--- src/rtl/breakout_pixel_gen_if.sv ---
// Pixel-stream and player-control bundle between the video sync stage and breakout_pixel_gen.
interface breakout_pixel_gen_if;
    logic        pTick;
    logic        videoON;
    logic [9:0]  pixelX;
    logic [9:0]  pixelY;
    logic        btnLeft;
    logic        btnRight;
    logic [11:0] rgb;
    logic [3:0]  missCount;

    modport master (output pTick, videoON, pixelX, pixelY, btnLeft, btnRight,
                    input  rgb, missCount);
    modport slave  (input  pTick, videoON, pixelX, pixelY, btnLeft, btnRight,
                    output rgb, missCount);
endinterface

--- src/rtl/breakout_pixel_gen.sv ---
// Breakout game state (paddle, ball, misses) and registered per-pixel colour.
// Define BALL_ROUND_EN to draw the ball through an 8x8 round bitmap instead of a square.
module breakout_pixel_gen #(
    parameter int PADDLE_STEP = 4,
    parameter int BALL_SPEED  = 2
) (
    input logic clock,
    input logic reset,
    breakout_pixel_gen_if.slave bus
);
    localparam logic [9:0] STEP    = 10'(PADDLE_STEP);
    localparam logic [9:0] SPD     = 10'(BALL_SPEED);
    localparam logic [9:0] SPD_NEG = 10'(-BALL_SPEED);

    logic [9:0]  paddle_x, ball_x, ball_y, vx, vy;
    logic [9:0]  vx_n, vy_n, paddle_n;
    logic [11:0] rgb_q, colour;
    logic [3:0]  miss_q;
    logic        frame_tick, in_box, ball_bit, in_ball, in_paddle, in_wall;
    logic [10:0] bl, bt, br, bb, pl, pr, x, y;

    // Edges are carried in 11 bits so +7/+71 never wraps in comparisons.
    assign bl = {1'b0, ball_x};
    assign bt = {1'b0, ball_y};
    assign br = bl + 11'd7;
    assign bb = bt + 11'd7;
    assign pl = {1'b0, paddle_x};
    assign pr = pl + 11'd71;
    assign x  = {1'b0, bus.pixelX};
    assign y  = {1'b0, bus.pixelY};

    assign frame_tick = bus.pTick && (bus.pixelX == 10'd0) && (bus.pixelY == 10'd481);

    // Later rules win: the paddle bounce overrides the top-wall bounce on vy.
    always_comb begin
        vx_n = vx;
        vy_n = vy;
        if (bl <= 11'd8)   vx_n = SPD;
        if (br >= 11'd631) vx_n = SPD_NEG;
        if (bt <= 11'd8)   vy_n = SPD;
        if (bb >= 11'd450 && bb <= 11'd453 && br >= pl && bl <= pr) vy_n = SPD_NEG;
    end

    always_comb begin
        paddle_n = paddle_x;
        if (bus.btnLeft && !bus.btnRight)
            paddle_n = (paddle_x < 10'd8 + STEP) ? 10'd8 : paddle_x - STEP;
        else if (bus.btnRight && !bus.btnLeft)
            paddle_n = (paddle_x + STEP > 10'd560) ? 10'd560 : paddle_x + STEP;
    end

    assign in_box = (x >= bl) && (x <= br) && (y >= bt) && (y <= bb);

`ifdef BALL_ROUND_EN
    logic [9:0] dx, dy;
    logic [7:0] rom_row;
    assign dx = bus.pixelX - ball_x;
    assign dy = bus.pixelY - ball_y;
    always_comb begin
        case (dy[2:0])
            3'd0, 3'd7: rom_row = 8'h3C;
            3'd1, 3'd6: rom_row = 8'h7E;
            default:    rom_row = 8'hFF;
        endcase
    end
    // MSB is the leftmost column of the ball box.
    assign ball_bit = rom_row[3'd7 - dx[2:0]];
`else
    assign ball_bit = 1'b1;
`endif

    assign in_ball   = in_box && ball_bit;
    assign in_paddle = (y >= 11'd450) && (y <= 11'd453) && (x >= pl) && (x <= pr);
    assign in_wall   = (x <= 11'd7) || (x >= 11'd632 && x <= 11'd639) || (y <= 11'd7);

    always_comb begin
        colour = 12'h000;
        if (in_ball)        colour = 12'hF00;
        else if (in_paddle) colour = 12'h0F0;
        else if (in_wall)   colour = 12'h00F;
    end

    always_ff @(posedge clock or negedge reset) begin
        if (!reset) begin
            rgb_q    <= 12'h000;
            miss_q   <= 4'd0;
            paddle_x <= 10'd284;
            ball_x   <= 10'd316;
            ball_y   <= 10'd236;
            vx       <= SPD;
            vy       <= SPD;
        end else if (bus.pTick) begin
            rgb_q <= bus.videoON ? colour : 12'h000;
            if (frame_tick) begin
                paddle_x <= paddle_n;
                if (ball_y >= 10'd472) begin
                    ball_x <= 10'd316;
                    ball_y <= 10'd236;
                    vx     <= SPD;
                    vy     <= SPD;
                    if (miss_q != 4'd15) miss_q <= miss_q + 4'd1;
                end else begin
                    vx     <= vx_n;
                    vy     <= vy_n;
                    ball_x <= ball_x + vx_n;
                    ball_y <= ball_y + vy_n;
                end
            end
        end
    end

    assign bus.rgb       = rgb_q;
    assign bus.missCount = miss_q;
endmodule

--- src/flat_wrapper.sv ---
// flat-port wrapper written by rule: the top's interface ports become plain ports
module breakout_pixel_gen_flat 
#(
    parameter int PADDLE_STEP = 4,
    parameter int BALL_SPEED  = 2
)
  (clock, reset, bus_pTick, bus_videoON, bus_pixelX, bus_pixelY, bus_btnLeft, bus_btnRight, bus_rgb, bus_missCount);
  breakout_pixel_gen_if bus_i ();
  input logic clock;
  input logic reset;
  input wire logic [$bits(bus_i.pTick)-1:0] bus_pTick;
  input wire logic [$bits(bus_i.videoON)-1:0] bus_videoON;
  input wire logic [$bits(bus_i.pixelX)-1:0] bus_pixelX;
  input wire logic [$bits(bus_i.pixelY)-1:0] bus_pixelY;
  input wire logic [$bits(bus_i.btnLeft)-1:0] bus_btnLeft;
  input wire logic [$bits(bus_i.btnRight)-1:0] bus_btnRight;
  output wire logic [$bits(bus_i.rgb)-1:0] bus_rgb;
  output wire logic [$bits(bus_i.missCount)-1:0] bus_missCount;
  assign bus_i.pTick = bus_pTick;
  assign bus_i.videoON = bus_videoON;
  assign bus_i.pixelX = bus_pixelX;
  assign bus_i.pixelY = bus_pixelY;
  assign bus_i.btnLeft = bus_btnLeft;
  assign bus_i.btnRight = bus_btnRight;
  assign bus_rgb = bus_i.rgb;
  assign bus_missCount = bus_i.missCount;
  breakout_pixel_gen #(.PADDLE_STEP(PADDLE_STEP), .BALL_SPEED(BALL_SPEED)) u_core (.clock(clock), .reset(reset), .bus(bus_i));
endmodule
--- config.mk ---
export PLATFORM = ihp-sg13g2
export DESIGN_NAME = breakout_pixel_gen_flat
export DESIGN_NICKNAME = d
export VERILOG_FILES = /design/src/rtl/breakout_pixel_gen_if.sv /design/src/rtl/breakout_pixel_gen.sv /design/src/flat_wrapper.sv
export SDC_FILE = /design/constraint.sdc
export NUM_CORES = 1
export LEC_CHECK = 0
export BUFFER_PORTS_ARGS = -buffer_cell sg13g2_buf_2
export CORE_MARGIN = 25
export CORE_UTILIZATION = 55
export CTS_CLUSTER_SIZE = 4
export DETAILED_ROUTE_END_ITERATION = 6
export PLACE_DENSITY = 0.74
export REMOVE_ABC_BUFFERS = 1
export SLEW_MARGIN = 20
export SYNTH_ARGS = -nofsm -noshare
export SYNTH_HDL_FRONTEND = slang
export SYNTH_SLANG_ARGS = --single-unit
--- constraint.sdc ---
create_clock -name clock -period 6 [get_ports clock]
set_input_delay 0.3 -clock clock [delete_from_list [all_inputs] [get_ports clock]]
set_output_delay 0.3 -clock clock [all_outputs]
set_load 0.05 [all_outputs]
==> flow_metrics.env, run 1 <==
export IMPL_cts_resized=0
export IMPL_ys_ff_latch=55
export IMPL_design_core_area_um2=18700
export IMPL_drt_antenna_violating_nets=0
export IMPL_postCtsHoldBufs=0
export IMPL_finish_utilization_pct=57.4
export IMPL_critical_path_arrival_ns=2.70
export IMPL_syn_inst=905
export IMPL_yosysUniqueCellTypes=33
export IMPL_grt_pass1_wl_um=37900
export IMPL_metal3_wirelength_um=10000
export IMPL_swShare_pct=16.6
export IMPL_wirelength_um=23400
export IMPL_power_leakage_nw=532
export IMPL_wire_per_inst_um=25.3
export IMPL_peakVddDrop_mv=0.999
export IMPL_grt_pass1_vias=6194
export IMPL_global_route_usage_total_pct=8.66
export IMPL_num_io_pins=42
export IMPL_fin_nets=953
export IMPL_worstSetupEndpointType="flop"
export IMPL_place_congestion=0.545
export IMPL_worst_slew_pin_transition_ns=0.406
export IMPL_drtPass1Iterations=4
export IMPL_drt_metal2_wl_um=11600
export IMPL_clock_tree_buffer_depth=2
export IMPL_fp_dieH_um=189
export IMPL_intPower_mw=0.550
export IMPL_timing_slew_headroom_pct=83.8
export IMPL_detailedPlacementHpwl_um=18800
export IMPL_grt_use_metal2_pct=22.4
export IMPL_area_growth_pct=1.85
export IMPL_dr_wl_metal4_um=1760
export IMPL_reg_power_share_pct=72.7
export IMPL_cp_max_fo=7
export IMPL_filler_cell_count=1116
export IMPL_ff2ff_setup_slack_ns=3.41
export IMPL_fin_crit_sh_pct=43.1
export IMPL_setup_tns_ns=0
export IMPL_antenna_found_initial=0
export IMPL_setup_violation_total_in_the_final_timing_report=0
export IMPL_mostFrequentLayoutCells="sg13g2_nand2_1, sg13g2_o21ai_1, sg13g2_nor2_1"
export IMPL_count_of_input_and_output_buffers=41
export IMPL_syn_area_um2=10600
export IMPL_drtIter0Drc=539
export IMPL_min_delay_path_class="in2reg"
export IMPL_fanout_violations=0
export IMPL_route_detailed_drc=0
export IMPL_worstSetupPathType="reg2reg"
export IMPL_clock_skew_final_ns=0.00942
export IMPL_cts_htree_levels=3
export IMPL_drive_above_1_share_pct=6.59
export IMPL_worst_endpoint_required_ns=6.12
export IMPL_grt_metal3_usage_pct=12.9
export IMPL_fp_dieArea_um2=35600
export IMPL_power_per_cell_area_nw_per_um2=61.4
export IMPL_drt_vias_per_instance=7.13
export IMPL_syn_mean_instance_area_um2=11.7
export IMPL_clock_sinks=55
export IMPL_clk_latency_ns=0.25
export IMPL_multiInputGateArea_um2=6880
export IMPL_via_count=6599
export IMPL_n_tap_cell=0
export IMPL_std_cell_rows=36
export IMPL_cts_buffers_inserted=9
export IMPL_power_share_of_the_combinational_group_pct=6.1
export IMPL_grt_max_degree=9
export IMPL_timing_fmax_mhz=387
export IMPL_hold_viol=0
export IMPL_worst_setup_hold_path_clk_slew_ns=0.06
export IMPL_run_status="finished clean"
export IMPL_tritoncts="built"
export IMPL_seq_area_frac_synth_pct=25.5
export IMPL_layout_area_seq_um2=2690
export IMPL_grt_overflow_total=0
export IMPL_gr_max_usage_layer="Metal2"
export IMPL_report_final_slew_viol_count=0
export IMPL_antennaDiodeCount=0
export IMPL_max_cap_violations=0
export IMPL_initial_core_util_pct=56.4
export IMPL_cts_setup_buffers=0
export IMPL_critPathLaunchType="flop"
export IMPL_cts_root_buffer_cell="sg13g2_buf_4"
export IMPL_clock_power_share_pct=21.2
export IMPL_rsz0062_at_grt="no"
export IMPL_die_x_extent_um=189
export IMPL_ys_warnings_count=1
export IMPL_p_sw_mw=0.110
export IMPL_gr_usage_metal4_pct=0.395
export IMPL_period_needed_ns=2.59
kinds of logic (layout without fill, tap and decap cells):
family | after synthesis | in the layout | share of synthesized area (%)
AO/OA/AOI/OAI | 272 | 272 | 26.6
XOR/XNOR | 20 | 20 | 2.75
buffers and inverters | 135 | 156 | 9.43
flip-flops | 55 | 55 | 25.5
multiplexers | 7 | 7 | 1.20
AND/OR/NAND/NOR | 416 | 416 | 34.5
layer usage:
layer	up-vias	part of all wire [%]
Metal2	3020	50
Metal4	2	7.5
Metal3	334	43
Metal5	-	0.038
Metal1	3243	-
synth_stat cells (all sizes together):
| library cell | n | area (um2) |
|---|---|---|
| nor2 | 82 | 606 |
| nand3b | 9 | 114 |
| nand2 | 115 | 835 |
| nor2b | 28 | 254 |
| nor3 | 37 | 343 |
| and3 | 6 | 76.2 |
| nand3 | 36 | 327 |
| a21o | 29 | 368 |
| buf | 92 | 762 |
| or2 | 11 | 99.8 |
| nor4 | 10 | 131 |
| nand4 | 24 | 261 |
| xor2 | 4 | 58.1 |
| mux2 | 7 | 127 |
| nand2b | 23 | 209 |
| dfrbpq | 55 | 2690 |
| o21ai | 115 | 1040 |
| a221oi | 31 | 450 |
| and4 | 6 | 87.1 |
| or3 | 11 | 140 |
| a22oi | 22 | 239 |
| or4 | 1 | 14.5 |
| xnor2 | 16 | 232 |
| a21oi | 75 | 708 |
| inv | 43 | 234 |
| and2 | 17 | 154 |
area by class of cell:
cell class / count / area share, %
Multi-Input combinational cell: 715 / 63.9
Clock buffer: 9 / 1.21
Timing Repair Buffer: 103 / 7.64
Inverter: 43 / 2.17
Clock inverter: 1 / 0.0506
Sequential cell: 55 / 25.0
sequential cells by signal, indices dropped and copies added (netlist names):
name	flops
u_core.ball_x	10
u_core.ball_y	10
u_core.vx	10
u_core.vy	10
u_core.paddle_x	8
u_core.bus.missCount	4
u_core.bus.rgb	3
power by group through the flow:
stage	registers, mW	logic, mW	clock network [mW]
6_report	0.481	0.0400	0.140
5_1_grt	0.480	0.0441	0.157
4_1_cts	0.480	0.0398	0.144
3_5_place_dp	0.488	0.0396	0
3_3_place_gp	0.488	0.0384	0
2_1_floorplan	0.490	0.0156	0
worst paths after layout:
check | startpoint | to | depth (start not counted)
worst max register to register | u_core.ball_x[6] | u_core.ball_y[8] | 13
min in group asynchronous | reset | u_core.bus.rgb[3] | 1
max in group asynchronous | reset | u_core.vx[4] | 4
worst max-delay path | u_core.ball_x[6] | u_core.ball_y[8] | 13
worst min register to register | u_core.vy[7] | u_core.vy[7] | 2
worst min-delay path | bus_videoON | u_core.bus.rgb[10] | 3
stage by stage:
stage	setup slack [ns]	hold slack [ns]	std cells	power (mW)	cell area, um2
after floorplan	3.82	0.263	813	0.506	9810
after global placement	3.63	0.276	916	0.526	10600
after detailed placement	3.50	0.282	916	0.528	10600
after CTS	3.47	0.224	926	0.665	10800
after global routing	3.21	0.223	926	0.680	10800
final	3.41	0.246	926	0.661	10800
critical path: stages (launching register included):
cell and delay (ns):
sg13g2_dfrbpq_1 0.25, sg13g2_buf_1 0.18, sg13g2_inv_1 0.15, sg13g2_nor2_1 0.16, sg13g2_and3_1 0.23, sg13g2_mux2_1 0.15
sg13g2_nand4_1 0.10, sg13g2_a22oi_1 0.29, sg13g2_o21ai_1 0.13, sg13g2_a22oi_1 0.19, sg13g2_a21oi_2 0.11, sg13g2_o21ai_1 0.24
sg13g2_mux2_1 0.17, sg13g2_nand4_1 0.10
No activity file was read; power rests on OpenSTA's default activity.
==> inputs of run 2 (changes only) <==
--- a/config.mk
+++ b/config.mk
@@ -5,6 +5,7 @@
 export SDC_FILE = /design/constraint.sdc
 export NUM_CORES = 1
 export LEC_CHECK = 0
+export ABC_AREA = 1
 export BUFFER_PORTS_ARGS = -buffer_cell sg13g2_buf_2
 export CORE_MARGIN = 25
 export CORE_UTILIZATION = 55
==> constraint.sdc (replaced) <==
create_clock -name clock -period 2.6 [get_ports clock]
set_input_delay 0.13 -clock clock [delete_from_list [all_inputs] [get_ports clock]]
set_output_delay 0.13 -clock clock [all_outputs]
set_load 0.05 [all_outputs]
==> flow_metrics.env, run 2 <==
export IMPL_mostFrequentLayoutCells="sg13g2_nand2_1, sg13g2_inv_1, sg13g2_o21ai_1"
export IMPL_max_cap_violations=0
export IMPL_num_io_pins=42
export IMPL_seq_area_frac_synth_pct=29.9
export IMPL_ys_warnings_count=1
export IMPL_worst_slew_pin_transition_ns=0.350
export IMPL_smallest_hold_slack_ns=0.0900
export IMPL_intPower_mw=1.25
export IMPL_grt_pass1_wl_um=29300
export IMPL_swShare_pct=16.6
export IMPL_setup_tns_ns=0
export IMPL_fanout_violations=0
export IMPL_cts_htree_levels=3
export IMPL_synth_largest_area_cell="sg13g2_dfrbpq_1"
export IMPL_power_leakage_nw=435
export IMPL_rsz0062_at_grt="yes"
export IMPL_fin_nets=864
export IMPL_p_sw_mw=0.249
export IMPL_clock_sinks=55
export IMPL_reg_power_share_pct=72.8
export IMPL_detailedPlacementHpwl_um=14900
export IMPL_via_count=5146
export IMPL_clock_tree_buffer_depth=2
export IMPL_drt_vias_per_instance=6.15
export IMPL_grt_max_degree=9
export IMPL_cts_root_buffer_cell="sg13g2_buf_4"
export IMPL_fp_dieArea_um2=31700
export IMPL_area_growth_pct=4.48
export IMPL_yosysUniqueCellTypes=35
export IMPL_syn_mean_instance_area_um2=11.7
export IMPL_peakVddDrop_mv=2.15
export IMPL_period_needed_ns=2.49
export IMPL_timing_slew_headroom_pct=86.0
export IMPL_critPathLaunchType="flop"
export IMPL_critical_path_slowest_cell="sg13g2_dfrbpq_2"
export IMPL_place_congestion=0.534
export IMPL_timing_fmax_mhz=401
export IMPL_clock_power_share_pct=21.3
export IMPL_synth_top_cell_area_share_pct=29.9
export IMPL_route_detailed_drc=0
export IMPL_worst_endpoint_required_ns=2.72
export IMPL_filler_cell_count=943
export IMPL_drt_antenna_violating_nets=0
export IMPL_antenna_found_initial=0
export IMPL_multiInputGateArea_um2=5120
export IMPL_synth_top_cells_by_count="sg13g2_nand2_1, sg13g2_inv_1, sg13g2_o21ai_1, sg13g2_nor2_1, sg13g2_dfrbpq_1"
export IMPL_final_common_cell="sg13g2_nand2_1"
export IMPL_worst_setup_hold_path_clk_slew_ns=0.06
export IMPL_cts_buffers_inserted=9
export IMPL_hold_viol=0
export IMPL_critical_path_arrival_ns=2.62
export IMPL_count_of_input_and_output_buffers=41
export IMPL_die_x_extent_um=178
export IMPL_critical_path_max_stage_delay_ns=0.21
export IMPL_clock_skew_final_ns=0.0124
export IMPL_run_status="finished clean"
export IMPL_metal3_wirelength_um=8410
export IMPL_drtIter0Drc=328
export IMPL_syn_inst=769
export IMPL_fp_dieH_um=178
export IMPL_worstSetupEndpointType="flop"
export IMPL_tritoncts="built"
export IMPL_wire_per_inst_um=22.2
export IMPL_setup_violation_total_in_the_final_timing_report=0
export IMPL_grt_overflow_total=0
export IMPL_ys_dominant_reg_cell="sg13g2_dfrbpq_1"
export IMPL_power_per_cell_area_nw_per_um2=160
export IMPL_cp_max_fo=5
export IMPL_std_cell_rows=33
export IMPL_drtPass1Iterations=5
export IMPL_wirelength_um=18600
export IMPL_n_tap_cell=0
export IMPL_global_route_usage_total_pct=7.85
export IMPL_power_share_of_the_combinational_group_pct=5.9
export IMPL_layout_area_seq_um2=2700
export IMPL_syn_area_um2=9000
export IMPL_postCtsHoldBufs=0
export IMPL_antennaDiodeCount=0
export IMPL_synth_top_cells_by_area="sg13g2_dfrbpq_1, sg13g2_nand2_1, sg13g2_o21ai_1"
export IMPL_cp_common_cell="sg13g2_nand2_2"
export IMPL_initial_core_util_pct=56.7
export IMPL_clk_latency_ns=0.24
export IMPL_drive_above_1_share_pct=15.7
export IMPL_report_final_slew_viol_count=0
export IMPL_drt_metal2_wl_um=9180
export IMPL_dr_wl_metal4_um=1020
export IMPL_worstSetupPathType="reg2reg"
export IMPL_min_delay_path_class="in2async"
export IMPL_design_core_area_um2=15900
export IMPL_fin_crit_sh_pct=95.9
export IMPL_post_synth_top_count_cell="sg13g2_nand2_1"
export IMPL_ys_ff_latch=55
export IMPL_grt_pass1_vias=4826
export IMPL_finish_utilization_pct=59.3
-- run 2: cell count changes after synthesis, moves of 21 or more --
cell and delta:
sg13g2_nand2_2 +34, sg13g2_nand4_1 -21, sg13g2_a221oi_1 -28, sg13g2_inv_1 +55, sg13g2_buf_1 -44, sg13g2_nand2_1 +39
sg13g2_o21ai_1 -32, sg13g2_a21o_1 -23, sg13g2_a21oi_1 -35
-- run 2: area by class of cell --
| class | instances | share of cell area, % |
|---|---|---|
| repair buffers | 98 | 8.39 |
| flip-flops and latches | 55 | 28.8 |
| clock inverters | 1 | 0.0579 |
| clock buffers | 9 | 1.39 |
| inverters | 113 | 6.99 |
| multi-input cells | 561 | 54.4 |
-- run 2: repair_timing --
action / in CTS / in global routing
gates resized for setup: 0 / 11
endpoints found under the setup margin: 0 / 5
setup buffers: 0 / 29
-- run 2: final timing paths --
| kind | from | end | slack [ns] | cells past startpoint |
|---|---|---|---|---|
| setup / recovery | u_core.ball_y[1] | u_core.ball_y[9] | 0.11 | 25 |
| hold / removal | reset | u_core.vx[8] | 0.09 | 1 |
| setup reg to reg | u_core.ball_y[1] | u_core.ball_y[9] | 0.11 | 25 |
| hold reg to reg | u_core.bus.missCount[2] | u_core.bus.missCount[2] | 0.29 | 1 |
| max in group asynchronous | reset | u_core.ball_y[3] | 1.77 | 4 |
| min in group clock | bus_pTick | u_core.bus.rgb[7] | 0.10 | 2 |
-- run 2: cell families after synthesis --
group	after synthesis	share of synthesized area, %
compound gates	161	17.6
flops	55	29.9
simple gates	378	35.4
xor+xnor	21	3.39
buf+inv	153	13.4
mux	1	0.202
-- run 2: critical path, delay by kind of cell (launching register included) --
kind                      cells  cell delay, ns
DFF                           1            0.21
AOI/OAI and AO/OA             2            0.15
buffers and inverters         4            0.34
and+or+nand+nor              18            1.54
xor gates and xnor gates      1            0.13
-- run 2: power by group through the flow --
| stage | clock, mW | sequential [mW] | combinational, mW |
|---|---|---|---|
| after global routing | 0.360 | 1.09 | 0.0974 |
| final | 0.320 | 1.09 | 0.0880 |
| after detailed placement | 0 | 1.11 | 0.0868 |
| after global placement | 0 | 1.11 | 0.0847 |
| after floorplan | 0 | 1.11 | 0.0345 |
| after CTS | 0.331 | 1.09 | 0.0872 |
-- run 2: stage by stage --
stage | instance area (um2) | std cells | power (mW) | setup slack (ns)
after floorplan | 8450 | 729 | 1.15 | 0.497
after global placement | 9020 | 798 | 1.19 | 0.242
after detailed placement | 9020 | 798 | 1.19 | 0.139
after CTS | 9160 | 808 | 1.51 | 0.104
after global routing | 9400 | 837 | 1.55 | -0.0889
final | 9400 | 837 | 1.50 | 0.105
-- run 2: metal layers --
layer	global-route usage [%]	part of all wire (%)	vias to the layer above
Metal5	0	0	-
Metal4	0.130	5.5	0
Metal3	12.7	45	189
Metal2	19.3	49	2295
Metal1	-	-	2662
==> inputs of run 3 (changes only) <==
--- a/config.mk
+++ b/config.mk
@@ -7,10 +7,10 @@
 export LEC_CHECK = 0
 export ABC_AREA = 1
 export BUFFER_PORTS_ARGS = -buffer_cell sg13g2_buf_2
-export CORE_MARGIN = 25
 export CORE_UTILIZATION = 55
 export CTS_CLUSTER_SIZE = 4
 export DETAILED_ROUTE_END_ITERATION = 6
+export GPL_TIMING_DRIVEN = 0
 export PLACE_DENSITY = 0.74
 export REMOVE_ABC_BUFFERS = 1
 export SLEW_MARGIN = 20
==> flow_metrics.env, run 3 (same netlist as run 2, synthesis figures left out) <==
export IMPL_place_congestion=0.494
export IMPL_reg_power_share_pct=72.6
export IMPL_layout_area_seq_um2=2710
export IMPL_p_sw_mw=0.253
export IMPL_detailedPlacementHpwl_um=15000
export IMPL_hold_viol=0
export IMPL_drt_vias_per_instance=6.19
export IMPL_timing_slew_headroom_pct=80.9
export IMPL_final_cells=843
export IMPL_rsz0062_at_grt="yes"
export IMPL_critPathLaunchType="flop"
export IMPL_critical_path_reg2reg_startpoint="u_core.ball_x[1]"
export IMPL_grt_pass1_vias=4860
export IMPL_cp_max_fo=4
export IMPL_filler_cell_count=909
export IMPL_smallest_hold_slack_ns=0.0935
export IMPL_critical_path_slowest_cell="sg13g2_dfrbpq_2"
export IMPL_min_delay_path_class="in2reg"
export IMPL_final_common_cell="sg13g2_nand2_1"
export IMPL_multiInputGateArea_um2=5150
export IMPL_worstSetupEndpointType="flop"
export IMPL_grt_overflow_total=0
export IMPL_via_count=5216
export IMPL_count_of_input_and_output_buffers=41
export IMPL_clock_skew_final_ns=0.0120
export IMPL_swShare_pct=16.8
export IMPL_timing_fmax_mhz=410
export IMPL_grt_max_degree=9
export IMPL_drt_antenna_violating_nets=0
export IMPL_num_io_pins=42
export IMPL_ff2ff_setup_slack_ns=0.16
export IMPL_fin_crit_sh_pct=93.8
export IMPL_power_leakage_nw=435
export IMPL_design_core_area_um2=15900
export IMPL_tritoncts="built"
export IMPL_max_cap_violations=0
export IMPL_clk_latency_ns=0.25
export IMPL_run_status="finished clean"
export IMPL_drive_above_1_share_pct=17.7
export IMPL_hold_path_end="u_core.bus.rgb[7]"
export IMPL_global_route_usage_total_pct=9.62
export IMPL_worst_setup_hold_path_clk_slew_ns=0.06
export IMPL_worst_slew_pin_transition_ns=0.480
export IMPL_fp_dieArea_um2=26500
export IMPL_cts_buffers_inserted=9
export IMPL_report_final_slew_viol_count=0
export IMPL_place_detailed_instances=801
export IMPL_postCtsHoldBufs=0
export IMPL_fanout_violations=0
export IMPL_power_share_of_the_combinational_group_pct=5.9
export IMPL_wirelength_um=18800
export IMPL_min_delay_start="bus_pTick"
export IMPL_cts_root_buffer_cell="sg13g2_buf_4"
export IMPL_intPower_mw=1.25
export IMPL_ff2ff_path_depth=27
export IMPL_route_detailed_drc=0
export IMPL_worstSetupPathType="reg2reg"
export IMPL_peakVddDrop_mv=2.04
export IMPL_worst_endpoint_required_ns=2.73
export IMPL_drtPass1Iterations=5
export IMPL_die_x_extent_um=163
export IMPL_grt_pass1_wl_um=29900
export IMPL_initial_core_util_pct=56.7
export IMPL_area_growth_pct=5.95
export IMPL_critical_path_arrival_ns=2.57
export IMPL_critical_path_max_stage_delay_ns=0.21
export IMPL_cts_htree_levels=3
export IMPL_fin_nets=870
export IMPL_min_path_cells=2
export IMPL_cp_common_cell="sg13g2_nand2_2"
export IMPL_mostFrequentLayoutCells="sg13g2_nand2_1, sg13g2_inv_1, sg13g2_o21ai_1"
export IMPL_clock_power_share_pct=21.5
export IMPL_setup_violation_total_in_the_final_timing_report=0
export IMPL_power_per_cell_area_nw_per_um2=158
export IMPL_fp_dieH_um=163
export IMPL_worstReg2RegEnd="u_core.ball_y[9]"
export IMPL_period_needed_ns=2.44
export IMPL_clock_sinks=55
export IMPL_std_cell_rows=33
export IMPL_wire_per_inst_um=22.3
export IMPL_drtIter0Drc=400
export IMPL_n_tap_cell=0
export IMPL_setup_tns_ns=0
export IMPL_clock_tree_buffer_depth=2
export IMPL_antenna_found_initial=0
export IMPL_antennaDiodeCount=0
run 3: cell types whose count changed in the layout (fill, tap and decap cells not counted), moves of 2 or more:
cell / delta
sg13g2_buf_1: +3
sg13g2_buf_8: +2
sg13g2_dfrbpq_1: -5
sg13g2_dfrbpq_2: +5
sg13g2_inv_4: +2
sg13g2_nand2_1: -8
sg13g2_nand2_2: +8
run 3: layout make-up:
| cell class | instances | share of cell area (%) |
|---|---|---|
| multi-input cells | 561 | 54.0 |
| clock buffers | 9 | 1.37 |
| clock inverters | 1 | 0.0571 |
| inverters | 113 | 6.98 |
| repair buffers | 104 | 9.15 |
| flip-flops and latches | 55 | 28.4 |
run 3: repair_timing:
item	in CTS	in global routing
setup buffers	1	31
gates resized for setup	0	33
endpoints found under the setup margin	1	7
pin swaps	1	20
run 3: per-stage QoR:
step | power (mW) | cell area (um2) | util (%) | worst slack [ns]
6_report | 1.50 | 9530 | 60.1 | 0.162
5_1_grt | 1.55 | 9530 | 60.1 | -0.101
4_1_cts | 1.51 | 9190 | 57.9 | 0.0313
3_5_place_dp | 1.20 | 9040 | 57.0 | 0.0202
3_3_place_gp | 1.19 | 8820 | 55.6 | 0.103
2_1_floorplan | 1.15 | 8450 | - | 0.497
run 3: layer usage:
metal | wire length (um) | up-vias | global-route usage, % | part of all wire (%)
Metal5 | 5 | - | 0 | 0.027
Metal4 | 1030 | 2 | 0.156 | 5.5
Metal3 | 8380 | 214 | 15.3 | 45
Metal2 | 9380 | 2330 | 23.9 | 50
Metal1 | - | 2670 | - | -
run 3: worst max-delay path: cells and delay by family (launching register included):
family / cells / cell delay [ns]
flip-flops: 1 / 0.21
XOR/XNOR: 1 / 0.13
AO/OA/AOI/OAI: 1 / 0.10
AND/OR/NAND/NOR: 19 / 1.39
buffers and inverters: 6 / 0.51
run 3: worst max-delay path by stage:
stage | from | to | slack [ns]
floorplan | u_core.paddle_x[5] | u_core.ball_y[9] | 0.50
global placement | u_core.paddle_x[5] | u_core.ball_y[9] | 0.10
detailed placement | u_core.ball_x[6] | u_core.ball_y[9] | 0.02
CTS | u_core.ball_x[6] | u_core.ball_y[9] | 0.03
global route | u_core.ball_x[6] | u_core.ball_y[9] | -0.10
finish | u_core.ball_x[1] | u_core.ball_y[9] | 0.16
run 3: power groups by stage:
stage	clock [mW]	sequential, mW	combinational [mW]
final	0.323	1.09	0.0883
after global routing	0.364	1.09	0.0982
after CTS	0.331	1.09	0.0877
after detailed placement	0	1.11	0.0874
after global placement	0	1.11	0.0809
after floorplan	0	1.11	0.0345
